===== src/rtl/pc16_pkg.sv =====
// Shared types and defaults for the pc16 program counter.
package pc16_pkg;

    localparam int unsigned PC_WIDTH        = 16;
    localparam logic [15:0] PC_RESET_VECTOR = 16'h0000;
    localparam int unsigned HIST_DEPTH      = 4;
    localparam int unsigned HIST_PTR_W      = 2;

    typedef enum logic [1:0] {
        IDLE = 2'd0,
        RUN  = 2'd1,
        HALT = 2'd2
    } state_t;

endpackage


===== src/rtl/register16.sv =====
// WIDTH-bit register with load enable and async active-low clear to CLR_VAL.
module register16 #(
    parameter int unsigned      WIDTH   = 16,
    parameter logic [WIDTH-1:0] CLR_VAL = '0
) (
    input  logic             clk,
    input  logic             rst_n,
    input  logic             en,
    input  logic [WIDTH-1:0] d,
    output logic [WIDTH-1:0] q
);

    always_ff @(posedge clk or negedge rst_n) begin
        if (!rst_n) begin
            q <= CLR_VAL;
        end else if (en) begin
            q <= d;
        end
    end

endmodule


===== src/rtl/pc16.sv =====
// Hack program counter with fetch stall handshake and jump-to-self halt detection.
// Optional load-history ring buffer enabled by defining PC16_HIST_EN.
module pc16
    import pc16_pkg::*;
#(
    parameter int unsigned      WIDTH        = PC_WIDTH,
    parameter logic [WIDTH-1:0] RESET_VECTOR = WIDTH'(PC_RESET_VECTOR),
    parameter bit               HALT_DETECT  = 1'b1
) (
    input  logic             clk,
    input  logic             rst_n,
    input  logic [WIDTH-1:0] in,
    input  logic             load,
    input  logic             inc,
    input  logic             reset,
    output logic [WIDTH-1:0] out,
    output logic             out_valid,
    input  logic             out_ready,
    output logic             halted
`ifdef PC16_HIST_EN
   ,input  logic [HIST_PTR_W-1:0] hist_idx,
    output logic [WIDTH-1:0]      hist_data
`endif
);

    state_t           state_q;
    state_t           state_d;
    logic             rel_q;
    logic             out_en;
    logic [WIDTH-1:0] out_d;
    logic             hist_wr;

    register16 #(
        .WIDTH   (WIDTH),
        .CLR_VAL (RESET_VECTOR)
    ) u_pc_reg (
        .clk   (clk),
        .rst_n (rst_n),
        .en    (out_en),
        .d     (out_d),
        .q     (out)
    );

    // rel_q marks the edge that takes reset release; IDLE leaves only after it.
    always_ff @(posedge clk or negedge rst_n) begin
        if (!rst_n) begin
            state_q   <= IDLE;
            rel_q     <= 1'b0;
            out_valid <= 1'b0;
            halted    <= 1'b0;
        end else begin
            state_q   <= state_d;
            rel_q     <= 1'b1;
            out_valid <= (state_d == RUN);
            halted    <= (state_d == HALT);
        end
    end

    always_comb begin
        state_d = state_q;
        out_en  = 1'b0;
        out_d   = out;
        hist_wr = 1'b0;
        case (state_q)
            IDLE: begin
                if (rel_q) begin
                    state_d = RUN;
                end
            end
            RUN: begin
                // out_valid is 1 throughout RUN, so out_ready alone qualifies acceptance.
                if (out_ready) begin
                    if (reset) begin
                        out_en = 1'b1;
                        out_d  = RESET_VECTOR;
                    end else if (load) begin
                        if (HALT_DETECT && (in == out)) begin
                            state_d = HALT;
                        end else begin
                            out_en  = 1'b1;
                            out_d   = in;
                            hist_wr = 1'b1;
                        end
                    end else if (inc) begin
                        out_en = 1'b1;
                        out_d  = out + WIDTH'(1);
                    end
                end
            end
            HALT: begin
                if (reset) begin
                    state_d = RUN;
                    out_en  = 1'b1;
                    out_d   = RESET_VECTOR;
                end
            end
            default: begin
                state_d = IDLE;
            end
        endcase
    end

`ifdef PC16_HIST_EN
    logic [WIDTH-1:0]      hist_q [HIST_DEPTH];
    logic [HIST_PTR_W-1:0] wr_ptr;
    logic [HIST_PTR_W-1:0] rd_ptr;

    // Ring of pre-load addresses; wr_ptr points at the slot to be overwritten next.
    always_ff @(posedge clk or negedge rst_n) begin
        if (!rst_n) begin
            for (int i = 0; i < HIST_DEPTH; i++) begin
                hist_q[i] <= RESET_VECTOR;
            end
            wr_ptr <= '0;
        end else if (hist_wr) begin
            hist_q[wr_ptr] <= out;
            wr_ptr         <= wr_ptr + HIST_PTR_W'(1);
        end
    end

    assign rd_ptr    = wr_ptr - HIST_PTR_W'(1) - hist_idx;
    assign hist_data = hist_q[rd_ptr];
`else
    logic unused_hist_wr;
    assign unused_hist_wr = hist_wr;
`endif

endmodule


===== config.mk =====
export PLATFORM = ihp-sg13g2
export DESIGN_NAME = pc16
export DESIGN_NICKNAME = d
export VERILOG_FILES = /design/src/rtl/pc16_pkg.sv /design/src/rtl/register16.sv /design/src/rtl/pc16.sv
export SDC_FILE = /design/constraint.sdc
export NUM_CORES = 1
export LEC_CHECK = 0
export ABC_AREA = 1
export BUFFER_PORTS_ARGS = -buffer_cell sg13g2_buf_2
export CAP_MARGIN = 0
export CORE_UTILIZATION = 54
export DETAILED_ROUTE_END_ITERATION = 12
export PLACE_DENSITY = 0.82
export SLEW_MARGIN = 25
export SYNTH_ARGS = -nofsm -noshare
export SYNTH_HDL_FRONTEND = slang
export SYNTH_SLANG_ARGS = --single-unit

===== constraint.sdc =====
create_clock -name clk -period 1.9 [get_ports clk]
set_clock_uncertainty 0.1 [all_clocks]
set_input_delay 0.285 -clock clk [delete_from_list [all_inputs] [get_ports clk]]
set_output_delay 0.285 -clock clk [all_outputs]
set_load 0.005 [all_outputs]

Yosys cells after proc, flatten, opt, wreduce, memory -nomap -nowiden
Cells that the tools add are included.
{"block": "op_classes", "add_sub_neg": 1, "eq_ne": 9, "mux": 21, "reduce_logical": 3}
{"op": "$mux 16", "count": 6}
{"op": "$pmux 16 s2", "count": 1}
{"op": "$add 16x1->16 const B", "count": 1}
{"op": "$eq 16x16->1", "count": 1}
{"op": "$mux 2", "count": 6}
{"op": "$ne 4x4->1 const B", "count": 2}
{"op": "$mux 1", "count": 6}
{"op": "$pmux 2 s3", "count": 1}
{"op": "$reduce_and 6->1", "count": 1}
{"op": "$eq 2x1->1 const B", "count": 2}
{"op": "$eq 2x2->1 const B", "count": 2}
{"op": "$ne 2x2->1 const B", "count": 2}
{"op": "$logic_not 2->1", "count": 1}
{"op": "$pmux 1 s2", "count": 1}
{"op": "$reduce_bool 2->1", "count": 1}
{"block": "totals", "ff_bits": 21, "wordCells": 39}

Longest topological paths before layout
Gate-level depths: netlist (run 1).
{"block": "depth", "ltp_word": 7, "mapped_depth": 12}

Modules after synthesis
A second synthesis (run 1) with hierarchy kept.
{"block": "unflattened", "cells_unflattened": 285, "hier_area_um2": 3320.2}
{"mod": "pc16", "instances": 1, "cells_per_inst": 217, "area_each_um2": 1966.7, "seq_area_each_um2": 147.0}
{"mod": "register16", "instances": 1, "cells_per_inst": 68, "area_each_um2": 1353.5, "seq_area_each_um2": 783.8}

Worst setup path before layout (run 1)
Ideal clock, no wire load.
{"block": "synth_timing", "path_type": "input to register", "start": "input load", "end": "register u_pc_reg.q[10]", "arrival_time_ps": 1302, "required_ps": 1670, "path_slack_ps": 368, "stages": 9, "path_buffers": 2, "path_cell_list": "buf_1 > nand3_1 > nor3_1 > nand3_1 > nor2b_1 > o21ai_1 > nand2_1 > buf_1 > o21ai_1"}
{"block": "synth_via", "elab_chain_len": 5}
{"element": "start, declared", "line_no": "pc16.sv:13", "rtl": "input logic load,"}
{"element": "$mux 1", "line_no": "pc16.sv:76", "rtl": "end else if (load) begin"}
{"element": "$mux 1", "line_no": "pc16.sv:73", "rtl": "if (reset) begin"}
{"element": "$mux 1", "line_no": "pc16.sv:72", "rtl": "if (out_ready) begin"}
{"element": "$pmux 1 s2", "line_no": "pc16.sv:64", "rtl": "case (state_q)"}
{"element": "$reduce_and 6->1 (no line)"}
{"element": "end signal, assigned", "line_no": "register16.sv:15", "rtl": "q <= CLR_VAL;"}
{"element": "end signal, assigned", "line_no": "register16.sv:17", "rtl": "q <= d;"}
{"element": "end, declared", "line_no": "register16.sv:10", "rtl": "output logic [WIDTH-1:0] q"}
Several ways; a longest one is shown, not always the timed one. The select of a mux whose other input is x is not followed.
A chain may end at the register's enable or synchronous reset.

Worst setup path in the final report (run 1)
{"block": "layout_timing", "start": "register u_pc_reg.q[0]", "end": "register u_pc_reg.q[14]"}
{"block": "layout_via", "elab_chain_len": 7}
{"element": "branches (longest 7 deep; another with $add 16x1->16)"}
Parallel ways; which one is timed is not known. The select of a mux whose other input is x is not followed.

==> metrics.md, run 1 <==
| Metric | Value |
|---|---|
| # setup viols final | `0` |
| Ys Warns | `1` |
| Flops & latches, synth | `19` |
| Layout cell share with drive strength beyond 1 | `0.211` |
| Total Routing Usage GR | `0.0731` |
| Slew Viols, Final | `0` |
| 1st-iter DRT viols | `121` |
| R2R Path Start | `u_pc_reg.q[0]$_DFFE_PN0P_` |
| Crit Path Category | `reg2reg` |
| Clock Sinks | `19` |
| Least-Margin Pin Slew | `~0.3 ns` |
| Area Growth Syn to Fin | `19.3%` |
| Port bufs | `39` |
| Flop pwr share | `0.662` |
| Hold-fix buffer count after cts | `0` |
| Initial antenna violation count | `0` |
| Clock power frac | `0.153` |
| Max incr delay on CP | `0.26 ns` |
| Placed Cells | `approximately 240` |
| Worst Path Buf+Inv | `2` |
| LEAKAGE | `0.0958 µW` |
| Number of global-route vias before repair | `1418` |
| CTS max path bufs | `2` |
| Seq/Total Area, Yosys | `0.377` |
| Post-Synthesis Cells | `198` |
| Non-filler cells, final | `251` |
| Max Cap Violations | `0` |
| GR Layer Usage Metal2 | `0.196` |
| Hold Path Class | `in2async` |
| Switching power | `just over 200 µW` |
| Via density | `5.71` |
| Pint | `713 µW` |
| GPL Wtd Cong | `0.492` |
| Rows | `17` |
| Worst-path fanout max | `5` |
| Dpl ws | `0.0395 ns` |
| Final wirelength | `5230 µm` |
| GR Util Metal4 | `0.00186` |
| Avg Inst Size Synth | `12.5 µm²` |
| Reg2reg end | `u_pc_reg.q[14]$_DFFE_PN0P_` |
| CTS Buf Count | `5` |
| Grt ovf | `0` |
| Crit share post-route | `0.902` |
| Most frequent cells in the layout | `buf_2 (45), nand2_1 (35), inv_1 (34), o21ai_1 (26), dfrbpq_1 (19)` |
| Rel. slew slack | `0.883` |
| First-pass GRT wire length | `8550 µm` |
| Routed len/inst | `roughly 21 µm` |
| Synth Net Count | `between 200 and 250` |
| CTS clk-pin slew, worst paths | `about 0.060 ns` |
| Worst-skew pair later-pin latency | `roughly 0.20 ns` |
| Tmin final | `~1.7 ns` |
| Sw Share | `0.223` |
| CTS tree | `built` |
| # resized after CTS | `0` |
| Setup TNS | `0 ns` |
| Die ar. | `10500 µm²` |
| Critical path data required time | `1.88 ns` |
| DRC | `0` |
| Layout Nets | `274` |
| Post-synthesis cell area | `2470 µm²` |
| Top Usage Layer GRT | `Metal2` |
| I/O pin total | `40` |
| N_diodes | `0` |
| Kind of end point of the critical path | `flop` |
| Slowest cell on the critical path | `dfrbpq_1` |
| Power density cells | `311 nW/µm²` |
| Crit path DAT | `1.69 ns` |
| Cell variety after synth | `22` |
| Grt Metal3 use | `0.107` |
| Die Width | `103 µm` |
| Max-fanout violation count | `0` |
| Status | `finished clean` |
| Core ar. | `4320 µm²` |
| CP startpoint kind | `flop` |
| Via count | `1432` |
| Antenna-violating nets left | `0` |
| R2r setup slk | `approximately 0.19 ns` |
| Gate power share | `0.185` |
| Worst r2r path cells | `12` |
| RSZ-0062 raised after global routing | `false` |
| Worst ir drop on vdd | `2.23 mV` |
| Initial Utilization | `0.572` |
| Most common cell after layout, fill and taps aside | `buf_2` |
| Final setup margin | `~0.19 ns` |
| Worst path cell trace | `nand2_2 > nor3_2 > nand4_1 > buf_4 > nor3_2 > nand4_1 > buf_4 > nor3_2 > xnor2_1 > nand2_1 > nand2_1 > nand2_1` |
| # Taps | `0` |
| Crit-path leading delay family | `simple AND/OR/NAND/NOR gates` |
| Die height | `slightly above 100 µm` |
| Largest net degree at the start of global routing | `9` |
| Depth of the CTS H-tree | `2` |
| Endpoints failing hold | `0` |
| Max Freq | `slightly below 600 MHz` |
| Power Total | `roughly 920 µW` |
| DP HPWL | `between 4000 and 5000 µm` |
| CTS root buf | `buf_2` |
| DR pass1 iterations | `4` |
worst reg2reg max path: stages (launching register included):
cell	delay [ns]
dfrbpq_1	0.26
nand2_2	0.10
nor3_2	0.13
nand4_1	0.14
buf_4	0.12
nor3_2	0.10
nand4_1	0.12
buf_4	0.12
nor3_2	0.14
xnor2_1	0.13
nand2_1	0.06
nand2_1	0.05
nand2_1	0.04
layer usage:
metal	vias to the layer above	wire length (µm)	part of all wire
Metal5	-	15	0.0029
Metal4	2	201	0.038
Metal3	39	2240	0.43
Metal2	642	2770	0.53
Metal1	749	-	-
kinds of logic after synthesis:
group	after synthesis	share of synthesized area
simple gates	86	0.296
other cells	1	0.00294
compound gates	35	0.130
flops	19	0.377
xor+xnor	17	0.0999
buf+inv	40	0.0940
worst max-delay path by stage:
| stage | from | end | slack, ns | cells past startpoint |
|---|---|---|---|---|
| global placement | u_pc_reg.q[0]$_DFFE_PN0P_ | u_pc_reg.q[14]$_DFFE_PN0P_ | 0.13 | 10 |
| detailed placement | u_pc_reg.q[0]$_DFFE_PN0P_ | u_pc_reg.q[14]$_DFFE_PN0P_ | 0.04 | 10 |
| global route | u_pc_reg.q[0]$_DFFE_PN0P_ | u_pc_reg.q[14]$_DFFE_PN0P_ | 0.01 | 12 |
| CTS | u_pc_reg.q[0]$_DFFE_PN0P_ | u_pc_reg.q[14]$_DFFE_PN0P_ | 0.002 | 10 |
| floorplan | load | u_pc_reg.q[10]$_DFFE_PN0P_ | 0.37 | 9 |
| finish | u_pc_reg.q[0]$_DFFE_PN0P_ | u_pc_reg.q[14]$_DFFE_PN0P_ | 0.19 | 12 |
power by group through the flow:
stage	logic (µW)	clock network (µW)	registers, µW
after detailed placement	168	0	616
after floorplan	94.5	0	612
after global placement	165	0	616
final	169	141	607
after global routing	189	160	611
after CTS	169	145	607
cell type report:
cell class / instances / area (µm²)
Timing Repair Buffer: 52 / 464
Sequential cell: 19 / 931
Clock inverter: 1 / 5.44
Tie cell: 1 / 7.26
Multi-Input combinational cell: 138 / 1300
Inverter: 35 / 194
Fill cell: 238 / 1370
Clock buffer: 5 / 45.4
what timing repair did:
| item | CTS | global route |
|---|---|---|
| setup endpoints to repair | 0 | 4 |
| endpoints found under the hold margin | 0 | 0 |
| setup buffers | 0 | 3 |
synthesized netlist by cell type:
library cell | n | area (µm²)
nor2_1 | 11 | 79.8
nor3_1 | 3 | 27.2
nand4_1 | 4 | 43.5
a21o_1 | 1 | 12.7
inv_2 | 2 | 14.5
dfrbpq_1 | 19 | 931
xor2_1 | 4 | 58.1
nand2b_1 | 7 | 63.5
tiehi | 1 | 7.26
o21ai_1 | 26 | 236
xnor2_1 | 13 | 189
nand2_2 | 1 | 10.9
and2_1 | 1 | 9.07
nor3_2 | 3 | 49.0
nand2_1 | 35 | 254
buf_1 | 4 | 29.0
nand3_1 | 18 | 163
nor2b_1 | 2 | 18.1
buf_2 | 1 | 9.07
a21oi_1 | 8 | 72.6
nand3b_1 | 1 | 12.7
inv_1 | 33 | 180
flip-flops by register name, indices dropped and copies added (netlist names):
register,flops
out_valid,1
u_pc_reg.q,16
rel_q,1
halted,1
through the flow:
step	util	cell area, µm²	hold WS (ns)
after floorplan	-	2470	0.212
after detailed placement	0.662	2860	0.240
after global placement	0.662	2860	0.226
after CTS	0.674	2910	0.188
after global routing	0.682	2950	0.168
final	0.682	2950	0.195
No activity file was read; power rests on OpenSTA's default activity.
==> run 2: changes to the inputs <==
- CELL_PAD_IN_SITES_DETAIL_PLACEMENT: not set -> 1
- CELL_PAD_IN_SITES_GLOBAL_PLACEMENT: not set -> 1
- CORE_UTILIZATION: 54 -> 42
- PLACE_DENSITY: 0.82 -> not set
- PLACE_DENSITY_LB_ADDON: not set -> 0.1
- SYNTH_HIERARCHICAL: not set -> 1
==> run 2 against run 1 <==
Synthesized cell count grew 44%; design area grew 32%; utilization shrank 18 points; critical path type unchanged; critical path depth grew 4; global-route usage grew 0.17 points.
==> metrics.md, run 2 <==
| Metric | Value |
|---|---|
| Area Growth Syn to Fin | `17.0%` |
| Crit Path Category | `reg2reg` |
| Design Area, Final | `slightly below 4000 µm²` |
| Via density | `5.65` |
| Status | `finished clean` |
| Dominant synthesized flop cell | `dfrbpq_1` |
| Tmin final | `1.75 ns` |
| Cell taking the most area after synthesis | `dfrbpq_1` |
| Placed inst area | `around 3700 µm²` |
| Power Total | `1130 µW` |
| DP HPWL | `6710 µm` |
| Core ar. | `7680 µm²` |
| Slew Viols, Final | `0` |
| Rel. slew slack | `0.899` |
| Worst ir drop on vdd | `3.19 mV` |
| Worst-skew pair later-pin latency | `0.20 ns` |
| Largest Register | `u_pc_reg/q` |
| DR pass1 iterations | `4` |
| Worst hold slack | `0.201 ns` |
| Worst-path fanout max | `5` |
| Power density cells | `290 nW/µm²` |
| Layout fillers | `630` |
| Antenna-violating nets left | `0` |
| Synth Net Count | `307` |
| Least-Margin Pin Slew | `0.254 ns` |
| CTS root buf | `buf_4` |
| Critical path data required time | `1.88 ns` |
| Clock Sinks | `19` |
| Largest regs | `u_pc_reg/q: 16 flops, state_q: 2 flops, rel_q: 1 flops` |
| Die Width | `124 µm` |
| Most numerous cell in the Yosys netlist | `nand2_1` |
| CTS Buf Count | `5` |
| Max-fanout violation count | `0` |
| Initial Utilization | `0.432` |
| Kind of end point of the critical path | `flop` |
| DRC | `0` |
| CTS max path bufs | `2` |
| Endpoints failing hold | `0` |
| Hold-fix buffer count after cts | `0` |
| CTS clk-pin slew, worst paths | `0.05 ns` |
| Crit share post-route | `0.919` |
| Post-Synthesis Cells | `285` |
| Most common cell after layout, fill and taps aside | `nand2_1` |
| CP startpoint kind | `flop` |
| Rows | `23` |
| LEAKAGE | `0.211 µW` |
| 1st-iter DRT viols | `120` |
| Depth of the CTS H-tree | `2` |
| Layout cell share with drive strength beyond 1 | `0.228` |
| I/O pin total | `40` |
| Max FFs per register | `16` |
| Synth top cells by count | `nand2_1 (71), o21ai_1 (45), inv_1 (32)` |
| Via count | `between 2000 and 2500` |
| # Taps | `0` |
| Die height | `~120 µm` |
| N_diodes | `0` |
| Post-synthesis cell area | `approximately 3300 µm²` |
| Max Freq | `573 MHz` |
| GPL Wtd Cong | `0.491` |
| Grt ovf | `0` |
| Port bufs | `39` |
| Hold Path Class | `in2async` |
| Initial antenna violation count | `0` |
| Largest net degree at the start of global routing | `9` |
| Flops & latches, synth | `19` |
| Number of global-route vias before repair | `2066` |
| Die ar. | `15400 µm²` |
| Top cell type's share of synthesized area | `0.280` |
| Ys Warns | `4` |
| Max Cap Violations | `0` |
| Avg Inst Size Synth | `11.7 µm²` |
| Final wirelength | `about 8500 µm` |
| Routed len/inst | `approximately 24 µm` |
| Most area-consuming cells after synthesis | `dfrbpq_1 (28%), nand2_1 (16%), o21ai_1 (12%)` |
| Seq/Total Area, Yosys | `0.280` |
| Cell variety after synth | `25` |
| Total Routing Usage GR | `0.0747` |
| Crit path DAT | `between 1.5 and 2 ns` |
| CTS tree | `built` |
| # setup viols final | `0` |
| First-pass GRT wire length | `12900 µm` |
| Layout Nets | `378` |
| Most frequent cells in the layout | `nand2_1 (70), o21ai_1 (45), buf_2 (43), inv_1 (33), buf_1 (28)` |
==> run 2: routing by layer <==
metal,vias up,routed length [µm],global-route usage
Metal2,910,4760,0.194
Metal4,0,190,0
Metal3,32,3530,0.115
Metal5,-,0,0
Metal1,1065,-,-
==> run 2: worst max-delay path, cell delays in order (launching register included) <==
cell and delay [ns]:
dfrbpq_2 0.22, nand2_2 0.08, nor2_2 0.07, nand4_1 0.09, buf_2 0.11, nor3_2 0.08, buf_2 0.11, nand3_1 0.09
nor2_1 0.08, nor2_1 0.04, o21ai_1 0.13, nand3_1 0.11, o21ai_1 0.05, nand2_1 0.07, o21ai_1 0.05, nand2_1 0.09
nand2_2 0.05
==> run 2: where the power goes <==
| group | internal (µW) | switching, µW | total, µW |
|---|---|---|---|
| clock network | 98.8 | 110 | 209 |
| logic | 123 | 156 | 279 |
| registers | 595 | 43.9 | 639 |
| total | 816 | 310 | 1130 |
==> run 2: cell families (layout without fill, tap and decap cells) <==
logic type,after synthesis,in the layout,synth area share
buffers and inverters,44,114,0.120
XOR/XNOR,14,14,0.0612
AO/OA/AOI/OAI,61,61,0.168
AND/OR/NAND/NOR,146,146,0.368
flip-flops,19,19,0.280
other,1,1,0.00219
==> run 2: worst paths after layout <==
kind                                           start                         end  slack, ns  depth (start not counted)
max                        u_pc_reg/q[2]$_DFFE_PN0P_  u_pc_reg/q[12]$_DFFE_PN0P_       0.15                         16
max reg2reg                u_pc_reg/q[2]$_DFFE_PN0P_  u_pc_reg/q[12]$_DFFE_PN0P_       0.15                         16
min in group clk                     rel_q$_DFF_PN0_        state_q[0]$_DFF_PN0_       0.22                          2
max in group asynchronous                      rst_n   u_pc_reg/q[6]$_DFFE_PN0P_       1.19                          2
min reg2reg                          rel_q$_DFF_PN0_        state_q[0]$_DFF_PN0_       0.22                          2
min                                            rst_n  u_pc_reg/q[15]$_DFFE_PN0P_       0.20                          1
==> run 2: layout make-up <==
class                      count  area [µm²]  share of cell area
tie                            1        7.26             0.00187
timing repair buffer          74         655               0.169
sequential                    19         933               0.240
clock buffer                   5        72.6              0.0187
clock inverter                 1        5.44             0.00140
inverter                      34         216              0.0556
multi-input combinational    221        2000               0.514
==> run 2: repair_timing <==
action / CTS / global route
endpoints found under the setup margin: 0 / 16
gates resized for setup: 0 / 4
setup buffers: 0 / 11
==> run 2: stage by stage <==
stage	setup slack (ns)	cells	util	TNS, ns
3_3_place_gp	0.00882	338	0.483	0
6_report	0.155	355	0.506	0
4_1_cts	0.0335	344	0.493	0
3_5_place_dp	-0.0339	338	0.483	-0.0552
2_1_floorplan	0.214	285	-	0
5_1_grt	-0.0356	355	0.506	-0.0368
==> run 3: changes to the inputs <==
- CORE_ASPECT_RATIO: not set -> 0.5
- CORE_MARGIN: not set -> 20
==> run 3 against run 2 <==
Sequential cell count unchanged; hold slack improved by 0.015 ns; total power increased by 0.35%; critical endpoint is now u_pc_reg/q[3]$_DFFE_PN0P_; critical path depth decreased by 3; first-iteration DRC count decreased by 7.5%; wire length increased by 7.6%; combinational power about the same.
==> metrics.md, run 3 (same netlist as run 2, synthesis figures left out) <==
| Metric | Value |
|---|---|
| Status | `finished clean` |
| Initial Utilization | `0.467` |
| Final setup margin | `0.183 ns` |
| Initial antenna violation count | `0` |
| Largest net degree at the start of global routing | `9` |
| Critical path data required time | `1.87 ns` |
| Hold Path Class | `reg2reg` |
| DR pass1 iterations | `4` |
| Final wirelength | `9120 µm` |
| Via density | `5.75` |
| DP HPWL | `roughly 7300 µm` |
| 1st-iter DRT viols | `111` |
| Total Routing Usage GR | `0.0735` |
| Clock power frac | `0.186` |
| Grt ovf | `0` |
| Metal2 Wirelength | `4340 µm` |
| Dpl ws | `0.0283 ns` |
| CTS root buf | `buf_4` |
| First-pass GRT wire length | `14500 µm` |
| Rel. slew slack | `0.895` |
| Gate power share | `0.247` |
| CTS Buf Count | `5` |
| CTS max path bufs | `2` |
| Max Freq | `582 MHz` |
| Non-filler cells, final | `350` |
| Kind of end point of the critical path | `flop` |
| DR WL Metal3 | `about 4600 µm` |
| Placed Cells | `343` |
| Worst-path fanout max | `7` |
| Crit path DAT | `1.69 ns` |
| Least-Margin Pin Slew | `0.264 ns` |
| Endpoints failing hold | `0` |
| # setup viols final | `0` |
| Most frequent cells in the layout | `nand2_1 (70), o21ai_1 (45), buf_2 (39), inv_1 (33), buf_1 (27)` |
| Die ar. | `17000 µm²` |
| Power Total | `1130 µW` |
| Via count | `2012` |
| Max Cap Violations | `0` |
| Max FFs per register | `16` |
| Depth of the CTS H-tree | `2` |
| Largest Register | `u_pc_reg/q` |
| Setup TNS | `0 ns` |
| Tmin final | `1.72 ns` |
| Clock Sinks | `19` |
| CTS tree | `built` |
| Area Growth Syn to Fin | `16.1%` |
| Core ar. | `around 7100 µm²` |
| Port bufs | `39` |
| Pint | `814 µW` |
| GPL Wtd Cong | `about 0.5` |
| Rows | `15` |
| Die height | `between 100 and 150 µm` |
| Slew Viols, Final | `0` |
| Crit share post-route | `0.904` |
| Layout cell share with drive strength beyond 1 | `0.229` |
| Metal4 wire length | `172 µm` |
| Antenna-violating nets left | `0` |
| Sw Share | `0.280` |
| Routed len/inst | `26.1 µm` |
| Layout Nets | `373` |
| Power density cells | `between 200 and 300 nW/µm²` |
| CTS clk-pin slew, worst paths | `0.04 ns` |
| Most common cell after layout, fill and taps aside | `nand2_1` |
| N_diodes | `0` |
| Largest regs | `u_pc_reg/q: 16 flops, state_q: 2 flops, rel_q: 1 flops` |
| LEAKAGE | `about 0.18 µW` |
| # Taps | `0` |
| I/O pin total | `40` |
| Worst-skew pair later-pin latency | `around 0.2 ns` |
| Worst hold slack | `0.215 ns` |
| Flop pwr share | `0.566` |
| Max layer used | `Metal4` |
| Crit Path Category | `reg2reg` |
| Switching power | `~320 µW` |
| Worst ir drop on vdd | `5.04 mV` |
| Max-fanout violation count | `0` |
| Die Width | `roughly 170 µm` |
| Layout fillers | `about 580` |
| Number of global-route vias before repair | `2222` |
| CP startpoint kind | `flop` |
| DRC | `0` |
-- run 3: worst max-delay path, cell delays in order, from the launching register on --
cell	delay (ns)
dfrbpq_2	0.22
inv_1	0.10
o21ai_1	0.09
nor3_2	0.11
nand4_1	0.16
nor4_2	0.19
a21oi_1	0.10
o21ai_1	0.12
nand2_2	0.09
buf_4	0.12
inv_16	0.04
buf_8	0.08
nand2_1	0.04
nand2_1	0.04
-- run 3: worst paths after layout --
| path | slack [ns] | end | start | depth (start not counted) |
|---|---|---|---|---|
| worst max-delay path | 0.18 | u_pc_reg/q[3]$_DFFE_PN0P_ | u_pc_reg/q[4]$_DFFE_PN0P_ | 13 |
| worst min-delay path | 0.22 | state_q[0]$_DFF_PN0_ | rel_q$_DFF_PN0_ | 2 |
| worst max register to register | 0.18 | u_pc_reg/q[3]$_DFFE_PN0P_ | u_pc_reg/q[4]$_DFFE_PN0P_ | 13 |
| worst min register to register | 0.22 | state_q[0]$_DFF_PN0_ | rel_q$_DFF_PN0_ | 2 |
| max in group asynchronous | 1.13 | u_pc_reg/q[6]$_DFFE_PN0P_ | rst_n | 2 |
| min in group asynchronous | 0.23 | u_pc_reg/q[15]$_DFFE_PN0P_ | rst_n | 1 |
-- run 3: repair_timing --
action,CTS,global route
setup endpoints to repair,0,16
hold buffers,0,0
resized for setup,0,6
setup buffers,0,1
-- run 3: per-stage QoR --
stage | instance area, µm² | utilization
final | 3860 | 0.543
after CTS | 3820 | 0.538
after detailed placement | 3740 | 0.527
after global placement | 3740 | 0.527
after global routing | 3860 | 0.543
after floorplan | 3320 | -
-- run 3: cell type report --
class,instances,area [µm²],share of cell area
inverter,34,216,0.0560
clock buffer,5,72.6,0.0188
timing repair buffer,69,611,0.159
tie,1,7.26,0.00188
sequential,19,934,0.242
clock inverter,1,5.44,0.00141
multi-input combinational,221,2010,0.521
-- run 3: power groups by stage --
| stage | logic, µW | clock network, µW | registers (µW) |
|---|---|---|---|
| 2_1_floorplan | 166 | 0 | 641 |
| 3_3_place_gp | 268 | 0 | 644 |
| 3_5_place_dp | 274 | 0 | 646 |
| 4_1_cts | 276 | 214 | 639 |
| 5_1_grt | 315 | 232 | 647 |
| 6_report | 280 | 211 | 640 |
-- run 3: routing by layer --
metal,vias to the layer above,GRT usage
Metal1,1057,-
Metal2,919,0.161
Metal3,36,0.135
Metal4,0,0
Metal5,-,0
